===== src/rtl/alu_sequencer_if.sv =====
// Command and response handshake bundle between control logic and the ALU sequencer.
interface alu_sequencer_if;
  logic       cmd_valid;
  logic       cmd_ready;
  logic [2:0] cmd_op;
  logic       cmd_chain;
  logic [7:0] cmd_a;
  logic [7:0] cmd_b;
  logic       rsp_valid;
  logic       rsp_ready;
  logic [7:0] rsp_data;
  logic       rsp_overflow;
  logic       rsp_error;

  modport master (
    output cmd_valid, cmd_op, cmd_chain, cmd_a, cmd_b, rsp_ready,
    input  cmd_ready, rsp_valid, rsp_data, rsp_overflow, rsp_error
  );

  modport slave (
    input  cmd_valid, cmd_op, cmd_chain, cmd_a, cmd_b, rsp_ready,
    output cmd_ready, rsp_valid, rsp_data, rsp_overflow, rsp_error
  );
endinterface


===== src/rtl/alu_sequencer.sv =====
// Sequences one command at a time into the registered-input accumulator ALU and
// returns the sampled result; every output comes straight from a flop.
module alu_sequencer #(
  parameter int ALU_LATENCY = 1
) (
  input  logic           clk,
  input  logic           rst,
  alu_sequencer_if.slave bus,
  output logic [2:0]     alu_in_selector,
  output logic [7:0]     alu_num1,
  output logic [7:0]     alu_num2,
  output logic [6:0]     alu_out_selector,
  input  logic [7:0]     alu_result,
  input  logic           alu_overflow,
  output logic [15:0]    cmd_count
);
  localparam int CNT_W = (ALU_LATENCY < 2) ? 1 : $clog2(ALU_LATENCY + 1);
  localparam logic [2:0] SEL_RESET = 3'b001;
  localparam logic [2:0] SEL_LOAD  = 3'b010;
  localparam logic [2:0] OP_MULT   = 3'd6;
  localparam logic [2:0] OP_ILLEGAL = 3'd7;

  typedef enum logic [1:0] {IDLE, ISSUE, WAIT, RESP} state_t;

  state_t           state, state_nxt;
  logic [CNT_W-1:0] cnt, cnt_nxt;
  logic [2:0]       op_q, op_nxt;
  logic [7:0]       last_result, last_nxt;
  logic             cmd_ready_q, cmd_ready_nxt;
  logic             rsp_valid_q, rsp_valid_nxt;
  logic [7:0]       rsp_data_q, rsp_data_nxt;
  logic             rsp_ovf_q, rsp_ovf_nxt;
  logic             rsp_err_q, rsp_err_nxt;
  logic [2:0]       in_sel_nxt;
  logic [7:0]       num1_nxt, num2_nxt;
  logic [6:0]       out_sel_nxt;
  logic [15:0]      count_nxt;
  logic             accept, last_wait;

  assign accept    = (state == IDLE) && bus.cmd_valid && cmd_ready_q;
  assign last_wait = (state == WAIT) && (cnt == CNT_W'(1));

  assign bus.cmd_ready    = cmd_ready_q;
  assign bus.rsp_valid    = rsp_valid_q;
  assign bus.rsp_data     = rsp_data_q;
  assign bus.rsp_overflow = rsp_ovf_q;
  assign bus.rsp_error    = rsp_err_q;

  always_ff @(posedge clk or negedge rst) begin
    if (!rst) begin
      state            <= IDLE;
      cnt              <= '0;
      op_q             <= '0;
      last_result      <= '0;
      cmd_ready_q      <= 1'b0;
      rsp_valid_q      <= 1'b0;
      rsp_data_q       <= '0;
      rsp_ovf_q        <= 1'b0;
      rsp_err_q        <= 1'b0;
      alu_in_selector  <= SEL_RESET;
      alu_num1         <= '0;
      alu_num2         <= '0;
      alu_out_selector <= '0;
      cmd_count        <= '0;
    end else begin
      state            <= state_nxt;
      cnt              <= cnt_nxt;
      op_q             <= op_nxt;
      last_result      <= last_nxt;
      cmd_ready_q      <= cmd_ready_nxt;
      rsp_valid_q      <= rsp_valid_nxt;
      rsp_data_q       <= rsp_data_nxt;
      rsp_ovf_q        <= rsp_ovf_nxt;
      rsp_err_q        <= rsp_err_nxt;
      alu_in_selector  <= in_sel_nxt;
      alu_num1         <= num1_nxt;
      alu_num2         <= num2_nxt;
      alu_out_selector <= out_sel_nxt;
      cmd_count        <= count_nxt;
    end
  end

  always_comb begin
    state_nxt = state;
    case (state)
      IDLE:  if (accept) state_nxt = (bus.cmd_op == OP_ILLEGAL) ? RESP : ISSUE;
      ISSUE: state_nxt = WAIT;
      WAIT:  if (last_wait) state_nxt = RESP;
      RESP:  if (rsp_valid_q && bus.rsp_ready) state_nxt = IDLE;
      default: state_nxt = IDLE;
    endcase
  end

  // Next values for every registered output; anything not named here holds.
  always_comb begin
    cnt_nxt       = cnt;
    op_nxt        = op_q;
    last_nxt      = last_result;
    cmd_ready_nxt = (state_nxt == IDLE);
    rsp_valid_nxt = rsp_valid_q;
    rsp_data_nxt  = rsp_data_q;
    rsp_ovf_nxt   = rsp_ovf_q;
    rsp_err_nxt   = rsp_err_q;
    in_sel_nxt    = alu_in_selector;
    num1_nxt      = alu_num1;
    num2_nxt      = alu_num2;
    out_sel_nxt   = alu_out_selector;
    count_nxt     = cmd_count;
    case (state)
      IDLE: begin
        if (accept) begin
          op_nxt = bus.cmd_op;
          if (bus.cmd_op == OP_ILLEGAL) begin
            rsp_err_nxt  = 1'b1;
            rsp_data_nxt = '0;
            rsp_ovf_nxt  = 1'b0;
          end else begin
            num1_nxt    = bus.cmd_chain ? last_result : bus.cmd_a;
            num2_nxt    = bus.cmd_b;
            in_sel_nxt  = SEL_LOAD;
            out_sel_nxt = 7'b1000000 >> bus.cmd_op;
          end
        end
      end
      ISSUE: cnt_nxt = CNT_W'(ALU_LATENCY);
      WAIT: begin
        cnt_nxt = cnt - CNT_W'(1);
        if (last_wait) begin
          rsp_data_nxt  = alu_result;
          rsp_ovf_nxt   = alu_overflow && (op_q == OP_MULT);
          rsp_err_nxt   = 1'b0;
          last_nxt      = alu_result;
          rsp_valid_nxt = 1'b1;
        end
      end
      RESP: begin
        // Illegal ops enter here with valid still low; raise it one edge later.
        if (!rsp_valid_q) begin
          rsp_valid_nxt = 1'b1;
        end else if (bus.rsp_ready) begin
          rsp_valid_nxt = 1'b0;
          count_nxt     = cmd_count + 16'd1;
          in_sel_nxt    = SEL_RESET;
          out_sel_nxt   = '0;
        end
      end
      default: ;
    endcase
  end
endmodule


===== src/flat_wrapper.sv =====
// flat-port wrapper written by rule: the top's interface ports become plain ports
module alu_sequencer_flat 
#(
  parameter int ALU_LATENCY = 1
)
  (clk, rst, alu_in_selector, alu_num1, alu_num2, alu_out_selector, alu_result, alu_overflow, cmd_count, bus_cmd_valid, bus_cmd_op, bus_cmd_chain, bus_cmd_a, bus_cmd_b, bus_rsp_ready, bus_cmd_ready, bus_rsp_valid, bus_rsp_data, bus_rsp_overflow, bus_rsp_error);
  alu_sequencer_if bus_i ();
  input  logic clk;
  input  logic rst;
  output logic [2:0] alu_in_selector;
  output logic [7:0] alu_num1;
  output logic [7:0] alu_num2;
  output logic [6:0] alu_out_selector;
  input  logic [7:0] alu_result;
  input  logic alu_overflow;
  output logic [15:0] cmd_count;
  input wire logic [$bits(bus_i.cmd_valid)-1:0] bus_cmd_valid;
  input wire logic [$bits(bus_i.cmd_op)-1:0] bus_cmd_op;
  input wire logic [$bits(bus_i.cmd_chain)-1:0] bus_cmd_chain;
  input wire logic [$bits(bus_i.cmd_a)-1:0] bus_cmd_a;
  input wire logic [$bits(bus_i.cmd_b)-1:0] bus_cmd_b;
  input wire logic [$bits(bus_i.rsp_ready)-1:0] bus_rsp_ready;
  output wire logic [$bits(bus_i.cmd_ready)-1:0] bus_cmd_ready;
  output wire logic [$bits(bus_i.rsp_valid)-1:0] bus_rsp_valid;
  output wire logic [$bits(bus_i.rsp_data)-1:0] bus_rsp_data;
  output wire logic [$bits(bus_i.rsp_overflow)-1:0] bus_rsp_overflow;
  output wire logic [$bits(bus_i.rsp_error)-1:0] bus_rsp_error;
  assign bus_i.cmd_valid = bus_cmd_valid;
  assign bus_i.cmd_op = bus_cmd_op;
  assign bus_i.cmd_chain = bus_cmd_chain;
  assign bus_i.cmd_a = bus_cmd_a;
  assign bus_i.cmd_b = bus_cmd_b;
  assign bus_i.rsp_ready = bus_rsp_ready;
  assign bus_cmd_ready = bus_i.cmd_ready;
  assign bus_rsp_valid = bus_i.rsp_valid;
  assign bus_rsp_data = bus_i.rsp_data;
  assign bus_rsp_overflow = bus_i.rsp_overflow;
  assign bus_rsp_error = bus_i.rsp_error;
  alu_sequencer #(.ALU_LATENCY(ALU_LATENCY)) u_core (.clk(clk), .rst(rst), .bus(bus_i), .alu_in_selector(alu_in_selector), .alu_num1(alu_num1), .alu_num2(alu_num2), .alu_out_selector(alu_out_selector), .alu_result(alu_result), .alu_overflow(alu_overflow), .cmd_count(cmd_count));
endmodule

===== config.mk =====
export PLATFORM = ihp-sg13g2
export DESIGN_NAME = alu_sequencer_flat
export DESIGN_NICKNAME = d
export VERILOG_FILES = /design/src/rtl/alu_sequencer_if.sv /design/src/rtl/alu_sequencer.sv /design/src/flat_wrapper.sv
export SDC_FILE = /design/constraint.sdc
export NUM_CORES = 1
export LEC_CHECK = 0
export ABC_AREA = 1
export ABC_CLOCK_PERIOD_IN_PS = 1700
export BUFFER_PORTS_ARGS = -buffer_cell sg13g2_buf_2
export CAP_MARGIN = 20
export CELL_PAD_IN_SITES_DETAIL_PLACEMENT = 0
export CELL_PAD_IN_SITES_GLOBAL_PLACEMENT = 1
export CORE_MARGIN = 20
export CORE_UTILIZATION = 41
export DETAILED_ROUTE_END_ITERATION = 8
export MAX_ROUTING_LAYER = Metal4
export PLACE_DENSITY = 0.9
export SYNTH_ARGS = -nofsm -noshare
export SYNTH_HDL_FRONTEND = slang
export SYNTH_SLANG_ARGS = --single-unit

===== constraint.sdc =====
create_clock -name clk -period 1.7 [get_ports clk]
set_clock_uncertainty 0.2 [all_clocks]
set_input_delay 0.255 -clock clk [delete_from_list [all_inputs] [get_ports clk]]
set_output_delay 0.255 -clock clk [all_outputs]
set_load 0.03 [all_outputs]

======== After elaboration in Yosys (flattened, before gate mapping) ========
Index checks and enable logic that the tools add are counted.
Widths: inputs -> output; s select.
word-level totals
  bits of input ports ..................... 33
  output and inout port bits .............. 54
  register bits after elaboration ......... 68
  logic and storage cells ................. 80
cells by class
  reductions and logical operators ........ 18
  shifts and indexed selects .............. 1
  bitwise gates (word level) .............. 1
  multiplexer cells ....................... 33
  eq/ne operators ......................... 11
  add/sub/neg operators ................... 2
operators with widths
  operator               count
  $mux 8                 4
  $mux 7                 4
  $add 16x1->16 const B  1
  $pmux 8 s2             1
  $pmux 7 s2             1
  $mux 3                 4
  $mux 1                 9
  $mux 2                 4
  $pmux 1 s2             4
  $pmux 2 s4             1
  $reduce_bool 2->1      4
  $shr 7x3->7 const A    1
  $eq 3x3->1 const B     2
  $ne 2x1->1 const B     3
  $ne 2x2->1 const B     3
  $pmux 3 s2             1
  $reduce_and 2->1       3
  $reduce_and 3->1       2
  $logic_and 1x1->1      5
  $reduce_and 5->1       1
  $eq 2x2->1 const B     2
  $logic_not 2->1        2
  $reduce_and 4->1       1
  $eq 2x1->1 const B     1
  other kinds (2)        2

======== Depth between registers and ports, before layout ========
Gate-level depths: netlist of run 1.
  depth after elaboration ................. 6
  depth in mapped cells ................... 10

======== Worst setup path after synthesis of run 1 ========
Ideal clock, no wire load.
  path type ............................... flip-flop to flip-flop
  from .................................... reg u_core.cmd_count[0]
  to ...................................... reg u_core.cmd_count[15]
  slack ................................... 0.117 ns
  library setup time ...................... 0.126 ns
  buffers on the path ..................... 0
  arrival time ............................ 1.257 ns
  period minus slack after synthesis ...... 1.583 ns
  cell stages (with the launch flop) ...... 9
  required time ........................... 1.374 ns
  path through ............................ dfrbpq_1 > nand2_2 > nor2_2 > nand4_1 > nor3_2 > nand3_1 > nor3_2 > nand3_1 > xnor2_1
between the ends
  cells in the longest elaborated chain, start to end .. 1
RTL lines
  what                    line                  RTL
  start, declared         alu_sequencer.sv:15   output logic [15:0] cmd_count
  start signal, assigned  alu_sequencer.sv:79   cmd_count <= count_nxt;
  $add 16x1->16           alu_sequencer.sv:142  count_nxt = cmd_count + 16'd1;
No other way between the ends.
A chain may end at the register's enable or synchronous reset.

======== Worst setup path after layout of run 1 ========
  from .................................... reg u_core.cmd_count[2]
  to ...................................... reg u_core.cmd_count[13]
Same word-level chain as after synthesis.

==> results of run 1 <==
==> cell families after synthesis <==
logic type,synth area share
mux,0.0323
compound gates,0.105
xor+xnor,0.0315
other cells,0.00143
buf+inv,0.0559
flops,0.648
simple gates,0.126
==> timing repair <==
| item | 4_1_cts | 5_1_grt |
|---|---|---|
| gates resized for setup | 0 | 0 |
| hold endpoints to repair | 42 | 0 |
| hold buffers | 28 | 0 |
==> per-layer routing <==
layer / vias to the layer above / global-route usage
Metal1: 1221 / -
Metal2: 987 / 0.159
Metal3: 22 / 0.102
Metal4: 0 / 0.000410
Metal5: - / -
==> synthesized netlist by cell type (4+ instances only) <==
library cell / count
a21o_1: 11
a21oi_1: 4
buf_1: 7
dfrbpq_1: 67
inv_1: 38
mux2_1: 9
nand2_1: 31
nand3_1: 11
nor2_1: 16
nor2b_1: 7
o21ai_1: 39
xnor2_1: 7
xor2_1: 4
==> worst register-to-register path, stage by stage (launching register included) <==
cell	delay, ns
dfrbpq_1	0.22
nand2_1	0.08
nor2_2	0.07
nand4_1	0.15
nor3_2	0.16
nand3_1	0.15
nor3_2	0.18
nand2_1	0.13
xnor2_1	0.12
==> final timing paths <==
path / start / endpoint / slack [ns] / cells past startpoint
max: u_core.cmd_count[2] / u_core.cmd_count[13] / 0.14 / 8
min: bus_cmd_a[1] / u_core.alu_num1[1] / 0.02 / 4
max reg2reg: u_core.cmd_count[2] / u_core.cmd_count[13] / 0.14 / 8
min reg2reg: u_core.cmd_count[15] / u_core.cmd_count[15] / 0.08 / 1
max in group asynchronous: rst / u_core.bus.rsp_data[5] / 0.52 / 4
min in group asynchronous: rst / u_core.last_result[6] / 0.35 / 2
==> power by group through the flow <==
stage          registers [mW]  clock network (mW)  logic [mW]
6_report                 2.93                1.17        1.20
5_1_grt                  2.97                1.26        1.32
4_1_cts                  2.94                1.20        1.21
3_5_place_dp             2.95                   0        1.17
3_3_place_gp             2.93                   0        1.15
2_1_floorplan            3.21                   0       0.445
==> sequential cells by signal (all words and copies together) (netlist names) <==
| signal | cells |
|---|---|
| u_core.last_result | 8 |
| u_core.alu_out_selector | 7 |
| u_core.bus.rsp_valid | 1 |
| u_core.bus.rsp_data | 8 |
| u_core.state | 2 |
| u_core.alu_num1 | 8 |
| u_core.cnt | 1 |
| u_core.bus.cmd_ready | 1 |
| u_core.op_q | 3 |
| u_core.alu_in_selector | 2 |
| u_core.bus.rsp_error | 1 |
| u_core.cmd_count | 16 |
| u_core.bus.rsp_overflow | 1 |
| u_core.alu_num2 | 8 |
==> through the flow <==
step	total power [mW]	hold slack, ns
after floorplan	3.65	0.0680
after global placement	4.09	0.0780
after detailed placement	4.12	0.0725
after CTS	5.34	0.00676
after global routing	5.56	0.00851
final	5.30	0.0188
==> cell type report <==
class | instances | share of cell area
multi-input combinational | 151 | 0.216
clock buffer | 17 | 0.0569
tie | 1 | 0.00105
timing repair buffer | 140 | 0.208
clock inverter | 13 | 0.0103
sequential | 67 | 0.477
inverter | 39 | 0.0311
==> results_dict.tcl, run 1 <==
set metrics [dict create \
    dr_wl_metal3_um 4660 \
    cap_violations 0 \
    clkTransAtPathRegs_ns 0.03 \
    finalHoldViolations 0 \
    period_share 0.919 \
    wl_metal2_um 5560 \
    final_common_cell "buf_2" \
    path_cells "nand2_1, nor2_2, nand4_1, nor3_2, nand3_1, nor3_2, nand2_1, xnor2_1" \
    syn_area_um2 5060 \
    ant_nets 0 \
    layoutNonFillerInstCount 428 \
    grt_pass1_vias 2433 \
    ys.flop_type "dfrbpq_1" \
    routed_wl_um 10400 \
    routabilityCongestion 0.667 \
    start_kind "register" \
    tap_cells 0 \
    pwr_density_cell_nw_per_um2 770 \
    cts_buffers 17 \
    finalSetupViolations 0 \
    arrival_ns 1.57 \
    antenna_cells 0 \
    clockPowerShare 0.221 \
    path_buf_inv 0 \
    die_y_um 151 \
    violations "max-fanout violations" \
    drive_gt1_frac 0.262 \
    clock_sinks 67 \
    final_cell_mix "buf_2 (89), dfrbpq_1 (67), inv_1 (51)" \
    synthTopCellsByArea "dfrbpq_1 (65%), o21ai_1 (7.0%), nand2_1 (4.4%), inv_1 (4.1%), mux2_1 (3.2%)" \
    dpl.hpwl_um 7960 \
    postSynthAreaPerCell_um2 19.0 \
    antenna_found_initial 0 \
    drtIter0Drc 80 \
    power.switching_mw 1.34 \
    multi_input_area_um2 1490 \
    internal_power_mw 3.96 \
    drt_pre_antenna_iters 4 \
    netlist_instances 267 \
    cts_tree "done" \
    ys_types 23 \
    yosys_register_bits 67 \
    nNetsFinal 450 \
    cts_setup_buffers 0 \
    fmax_mhz 640 \
    final_util 0.587 \
    crit_path_end_kind "register" \
    htree_levels 4 \
    gr-total-overflow 0 \
    rsz0062_at_grt "no" \
    stdcell_area_um2 6890 \
    cp_data_required_time_ns 1.71 \
    area_growth_pct 36.1 \
    crit_fanout 5 \
    slew_viol_final 0 \
    top_layer "Metal4" \
    ios 87 \
    peakVddDrop_mv 5.27 \
    globalRouteTotalUtil 0.0887 \
    insertion_delay_ns 0.33 \
    finalCriticalPeriod_ns 1.56 \
    routedWlPerCell_um 24.2 \
    synth_top_area_share 0.648 \
    synth_top_area_cell "dfrbpq_1" \
    remaining_drc_errors 0 \
    fp.dieW_um 151 \
    rows 28 \
    path_class "register to register" \
    grt_pass1_wl_um 15800 \
    dpl_cell_area_um2 5970 \
    worstHoldPathType "input port to register" \
    numPortBuffers 85 \
    layout_setup_ws_ns 0.138 \
    tns_ns 0 \
    dp.cells 370 \
    grt_max_degree 17 \
    yosys_warnings 1 \
    fillCellCount 593 \
    tightest_slew_ns 0.274 \
    cp_slowest_cell "dfrbpq_1" \
    pwr-share-seq 0.553 \
    power_switching_share 0.252 \
    dr_total_vias 2230 \
    cp_slowest_stage_delay_ns 0.22 \
    cts_buffer_depth 2 \
    cp_top_family "simple AND/OR/NAND/NOR gates" \
    combPwrFrac 0.226 \
    start_util 0.431 \
    die-area_um2 22800 \
    avgViaCountPerCell 5.21 \
    syn_nets 300 \
    area.sequential_um2 3280 \
    maxSlewHeadroom 0.891 \
    metal4_wirelength_um 139 \
    p_leak_nw 357 \
    drv_fanout 1 \
    core_area_um2 11700 \
    pre_cts_ws_ns 0.168 \
    status "finished with violations" \
    ys_seq_area_frac 0.648 \
    cts_root_buf "buf_4" \
]
(Power assumes the default switching activity.)
==> run 2, diff against run 1 <==
--- a/config.mk
+++ b/config.mk
@@ -10,12 +10,11 @@
 export BUFFER_PORTS_ARGS = -buffer_cell sg13g2_buf_2
 export CAP_MARGIN = 20
 export CELL_PAD_IN_SITES_DETAIL_PLACEMENT = 0
-export CELL_PAD_IN_SITES_GLOBAL_PLACEMENT = 1
+export CELL_PAD_IN_SITES_GLOBAL_PLACEMENT = 2
 export CORE_MARGIN = 20
-export CORE_UTILIZATION = 41
+export CORE_UTILIZATION = 34
 export DETAILED_ROUTE_END_ITERATION = 8
-export MAX_ROUTING_LAYER = Metal4
-export PLACE_DENSITY = 0.9
+export PLACE_DENSITY = 0.89
 export SYNTH_ARGS = -nofsm -noshare
 export SYNTH_HDL_FRONTEND = slang
 export SYNTH_SLANG_ARGS = --single-unit
==> results_dict.tcl, run 2 (synthesized netlist as in run 1, its figures left out) <==
set metrics [dict create \
    status "finished with violations" \
    violations "max-fanout violations" \
    drtIter0Drc 138 \
    rsz0062_at_grt "no" \
    maxSlewHeadroom 0.884 \
    htree_levels 4 \
    finalSetupViolations 0 \
    tightest_slew_ns 0.291 \
    cp_data_required_time_ns 1.72 \
    grt_max_degree 17 \
    crit_path_start "u_core.cmd_count[0]" \
    ios 87 \
    path_class "register to register" \
    largest_reg_flops 16 \
    cts_resized 0 \
    area_growth_pct 36.6 \
    grt_pass1_vias 2465 \
    cts_buffer_depth 2 \
    worstHoldPathType "input port to register" \
    p_total_mw 5.32 \
    rr_endpoint "u_core.cmd_count[15]" \
    cts_tree "done" \
    nNetsFinal 453 \
    peakVddDrop_mv 14.6 \
    dr_total_vias 2250 \
    numPortBuffers 85 \
    crit_fanout 5 \
    pwr_density_cell_nw_per_um2 769 \
    wl_metal2_um 5310 \
    rrSetupSlack_ns 0.15 \
    routedWlPerCell_um 24.2 \
    start_util 0.356 \
    antenna_cells 0 \
    fmax_mhz 645 \
    hp-start "bus_cmd_a[3]" \
    p_leak_nw 505 \
    rows 31 \
    gr-total-overflow 0 \
    finalCriticalPeriod_ns 1.55 \
    clock_sinks 67 \
    start_kind "register" \
    cts_buffers 17 \
    crit_path_end "u_core.cmd_count[15]" \
    grt_pass1_wl_um 16000 \
    drt_pre_antenna_iters 4 \
    tap_cells 0 \
    antenna_found_initial 0 \
    drive_gt1_frac 0.258 \
    ant_nets 0 \
    final_common_cell "buf_2" \
    globalRouteTotalUtil 0.0561 \
    dpl.hpwl_um 8050 \
    final_cell_mix "buf_2 (87), dfrbpq_1 (67), inv_1 (51)" \
    drv_fanout 1 \
    die_y_um 162 \
    crit_path_end_kind "register" \
    clkTransAtPathRegs_ns 0.03 \
    metal4_wirelength_um 98 \
    period_share 0.912 \
    fp.dieW_um 162 \
    cap_violations 0 \
    insertion_delay_ns 0.34 \
    avgViaCountPerCell 5.22 \
    tns_ns 0 \
    remaining_drc_errors 0 \
    timing.hold.ws_ns 0.0162 \
    slew_viol_final 0 \
    fillCellCount 821 \
    routed_wl_um 10400 \
    core_area_um2 14200 \
    reg2regPathDepth 8 \
    r2r_start "u_core.cmd_count[0]" \
    die-area_um2 26300 \
    arrival_ns 1.57 \
    dr_wl_metal3_um 5000 \
    finalHoldViolations 0 \
    cts_root_buf "buf_4" \
    top_register "u_core.cmd_count" \
    routabilityCongestion 0.527 \
]
-- run 2: cell types whose count changed in the layout (fill, tap and decap cells not counted) --
cell and change:
buf_2 -2, buf_4 +1, buf_1 +4
-- run 2: what timing repair did --
action	CTS	global route
endpoints found under the hold margin	40	0
hold buffers	28	0
setup buffers	0	1
endpoints found under the setup margin	0	2
-- run 2: metrics by stage --
stage	cells	setup WS [ns]	area (µm²)	utilization
after floorplan	267	0.117	5060	-
after global placement	372	0.202	5990	0.421
after detailed placement	372	0.139	5990	0.421
after CTS	430	0.115	6910	0.485
after global routing	431	0.0318	6910	0.486
final	431	0.150	6910	0.486
-- run 2: worst min-delay path by stage --
stage                                end  depth (start not counted)  slack, ns
floorplan                 u_core.op_q[1]                          2       0.07
global placement    u_core.cmd_count[15]                          1       0.07
detailed placement  u_core.cmd_count[15]                          1       0.08
CTS                   u_core.alu_num1[5]                          4     0.0004
global route          u_core.alu_num1[5]                          4     0.0009
finish                u_core.alu_num1[3]                          4       0.02
-- run 2: worst max-delay path, stage by stage, from the launching register on --
cell      delay (ns)
dfrbpq_1        0.24
nand2_2         0.07
nor2_2          0.07
nand4_1         0.14
nor3_2          0.17
nand3_1         0.15
nor3_2          0.16
nand3_1         0.12
xnor2_1         0.11
-- run 2: layout make-up --
class,count,area [µm²],share of cell area
Timing Repair Buffer,143,1460,0.211
Clock inverter,13,70.8,0.0102
Sequential cell,67,3280,0.475
Clock buffer,17,392,0.0567
Inverter,39,214,0.0310
Multi-Input combinational cell,151,1490,0.215
Tie cell,1,7.26,0.00105
-- run 2: report_power, final --
group	switching, mW	internal (mW)
clock	0.456	0.732
combinational	0.735	0.462
sequential	0.156	2.77
total	1.35	3.97
-- run 2: routing by layer --
layer / vias to the layer above / part of all wire / GRT usage
Metal5: - / 0 / 0
Metal4: 0 / 0.0094 / 0
Metal3: 15 / 0.48 / 0.0933
Metal2: 1002 / 0.51 / 0.136
Metal1: 1233 / - / -
==> run 3, diff against run 2 <==
--- a/config.mk
+++ b/config.mk
@@ -14,6 +14,7 @@
 export CORE_MARGIN = 20
 export CORE_UTILIZATION = 34
 export DETAILED_ROUTE_END_ITERATION = 8
+export HOLD_SLACK_MARGIN = 0.1
 export PLACE_DENSITY = 0.89
 export SYNTH_ARGS = -nofsm -noshare
 export SYNTH_HDL_FRONTEND = slang
==> results_dict.tcl, run 3 (synthesized netlist as in run 1, its figures left out) <==
set metrics [dict create \
    tns_ns 0 \
    die_y_um 162 \
    tightest_slew_ns 0.291 \
    p_total_mw 5.37 \
    avgViaCountPerCell 5.16 \
    grt_max_degree 17 \
    peakVddDrop_mv 14.1 \
    top_register "u_core.cmd_count" \
    final_cell_mix "buf_2 (86), dfrbpq_1 (67), inv_1 (50)" \
    finalHoldViolations 0 \
    cp_slowest_stage_delay_ns 0.37 \
    multi_input_area_um2 1490 \
    cts_buffers 17 \
    wl_metal2_um 5570 \
    crit_path_end_kind "register" \
    layout_setup_ws_ns 0.0963 \
    grt_pass1_vias 2516 \
    ios 87 \
    dr_total_vias 2289 \
    arrival_ns 1.62 \
    core_area_um2 14200 \
    finalSetupViolations 0 \
    routedWlPerCell_um 24.1 \
    dr_wl_metal3_um 5020 \
    hp-start "u_core.alu_num1[3]" \
    stdcell_area_um2 7140 \
    worstHoldPathType "register to register" \
    start_util 0.356 \
    cts_root_buf "buf_4" \
    path_buf_inv 6 \
    finalCriticalPeriod_ns 1.60 \
    final_util 0.501 \
    fmax_mhz 624 \
    layoutNonFillerInstCount 444 \
    routabilityCongestion 0.527 \
    status "finished with violations" \
    cts_buffer_depth 2 \
    crit_path_start "bus_cmd_valid" \
    tap_cells 0 \
    cp_top_family "buffers and inverters" \
    path_class "input port to register" \
    path_cells "dlygate4sd3_1, buf_2, nand3_1, inv_2, nand2_1, buf_4, buf_1, o21ai_1, dlygate4sd3_1" \
    metal4_wirelength_um 105 \
    antenna_cells 0 \
    crit_fanout 7 \
    clock_sinks 67 \
    maxSlewHeadroom 0.884 \
    area_growth_pct 41.0 \
    rows 31 \
    cp_data_required_time_ns 1.72 \
    slew_viol_final 0 \
    pre_cts_ws_ns 0.139 \
    grt_pass1_wl_um 16400 \
    drtIter0Drc 117 \
    violations "max-fanout violations" \
    cts_tree "done" \
    remaining_drc_errors 0 \
    ant_nets 0 \
    gr-total-overflow 0 \
    dp.cells 372 \
    fp.dieW_um 162 \
    timing.hold.ws_ns 0.0935 \
    period_share 0.943 \
    crit_top_cell "dlygate4sd3_1" \
    nNetsFinal 466 \
    largest_reg_flops 16 \
    numPortBuffers 85 \
    htree_levels 4 \
    drv_fanout 1 \
    p_leak_nw 496 \
    rsz0062_at_grt "no" \
    r2r_start "u_core.state[1]" \
    cap_violations 0 \
    globalRouteTotalUtil 0.0572 \
    dpl_cell_area_um2 5990 \
    die-area_um2 26300 \
    cp_slowest_cell "dlygate4sd3_1" \
    drt_pre_antenna_iters 4 \
    insertion_delay_ns 0.34 \
    pwr_density_cell_nw_per_um2 753 \
    final_common_cell "buf_2" \
    dpl.hpwl_um 8050 \
    fillCellCount 805 \
    drive_gt1_frac 0.255 \
    area.sequential_um2 3280 \
    routed_wl_um 10700 \
    clkTransAtPathRegs_ns 0.03 \
    start_kind "input port" \
    antenna_found_initial 0 \
]
==> run 3: cell types whose count changed in the layout (fill, tap and decap cells not counted) <==
cell           change
dlygate4sd3_1     +13
buf_2              -1
buf_4              +1
inv_1              -1
inv_2              +1
nor2_1             -1
nor2_2             +1
==> run 3: tightest hold or removal path, cell delays in order (launching register included) <==
cell and delay, ns:
dfrbpq_1 0.18, nand2_1 0.04, o21ai_1 0.04
==> run 3: area by class of cell <==
cell class,count,share of cell area
Sequential cell,67,0.460
Timing Repair Buffer,156,0.235
Multi-Input combinational cell,151,0.209
Clock buffer,17,0.0549
Inverter,39,0.0303
Clock inverter,13,0.00992
Tie cell,1,0.00102
==> run 3: final timing paths <==
kind / endpoint / slack [ns] / cells after the start
worst max-delay path: u_core.alu_num1[4] / 0.1 / 9
worst min register to register: u_core.alu_num1[3] / 0.09 / 2
worst min-delay path: u_core.alu_num1[3] / 0.09 / 2
max in group asynchronous: u_core.bus.rsp_data[4] / 0.54 / 4
worst max register to register: u_core.alu_num1[4] / 0.13 / 8
min in group asynchronous: u_core.alu_out_selector[4] / 0.31 / 2
==> run 3: power breakdown <==
| group | internal (mW) | total [mW] | switching, mW |
|---|---|---|---|
| combinational | 0.507 | 1.25 | 0.743 |
| sequential | 2.78 | 2.93 | 0.160 |
| clock | 0.732 | 1.19 | 0.456 |
| total | 4.01 | 5.37 | 1.36 |
==> run 3: repair_timing <==
action                                  in CTS  in global routing
endpoints found under the setup margin       0                  3
hold buffers                                41                  0
setup buffers                                0                  1
resized for setup                            0                  3
endpoints found under the hold margin       60                  0
==> run 3: routing by layer <==
metal,share of wire,global-route usage
Metal2,0.52,0.140
Metal3,0.47,0.0938
Metal4,0.0098,0
Metal5,0,0
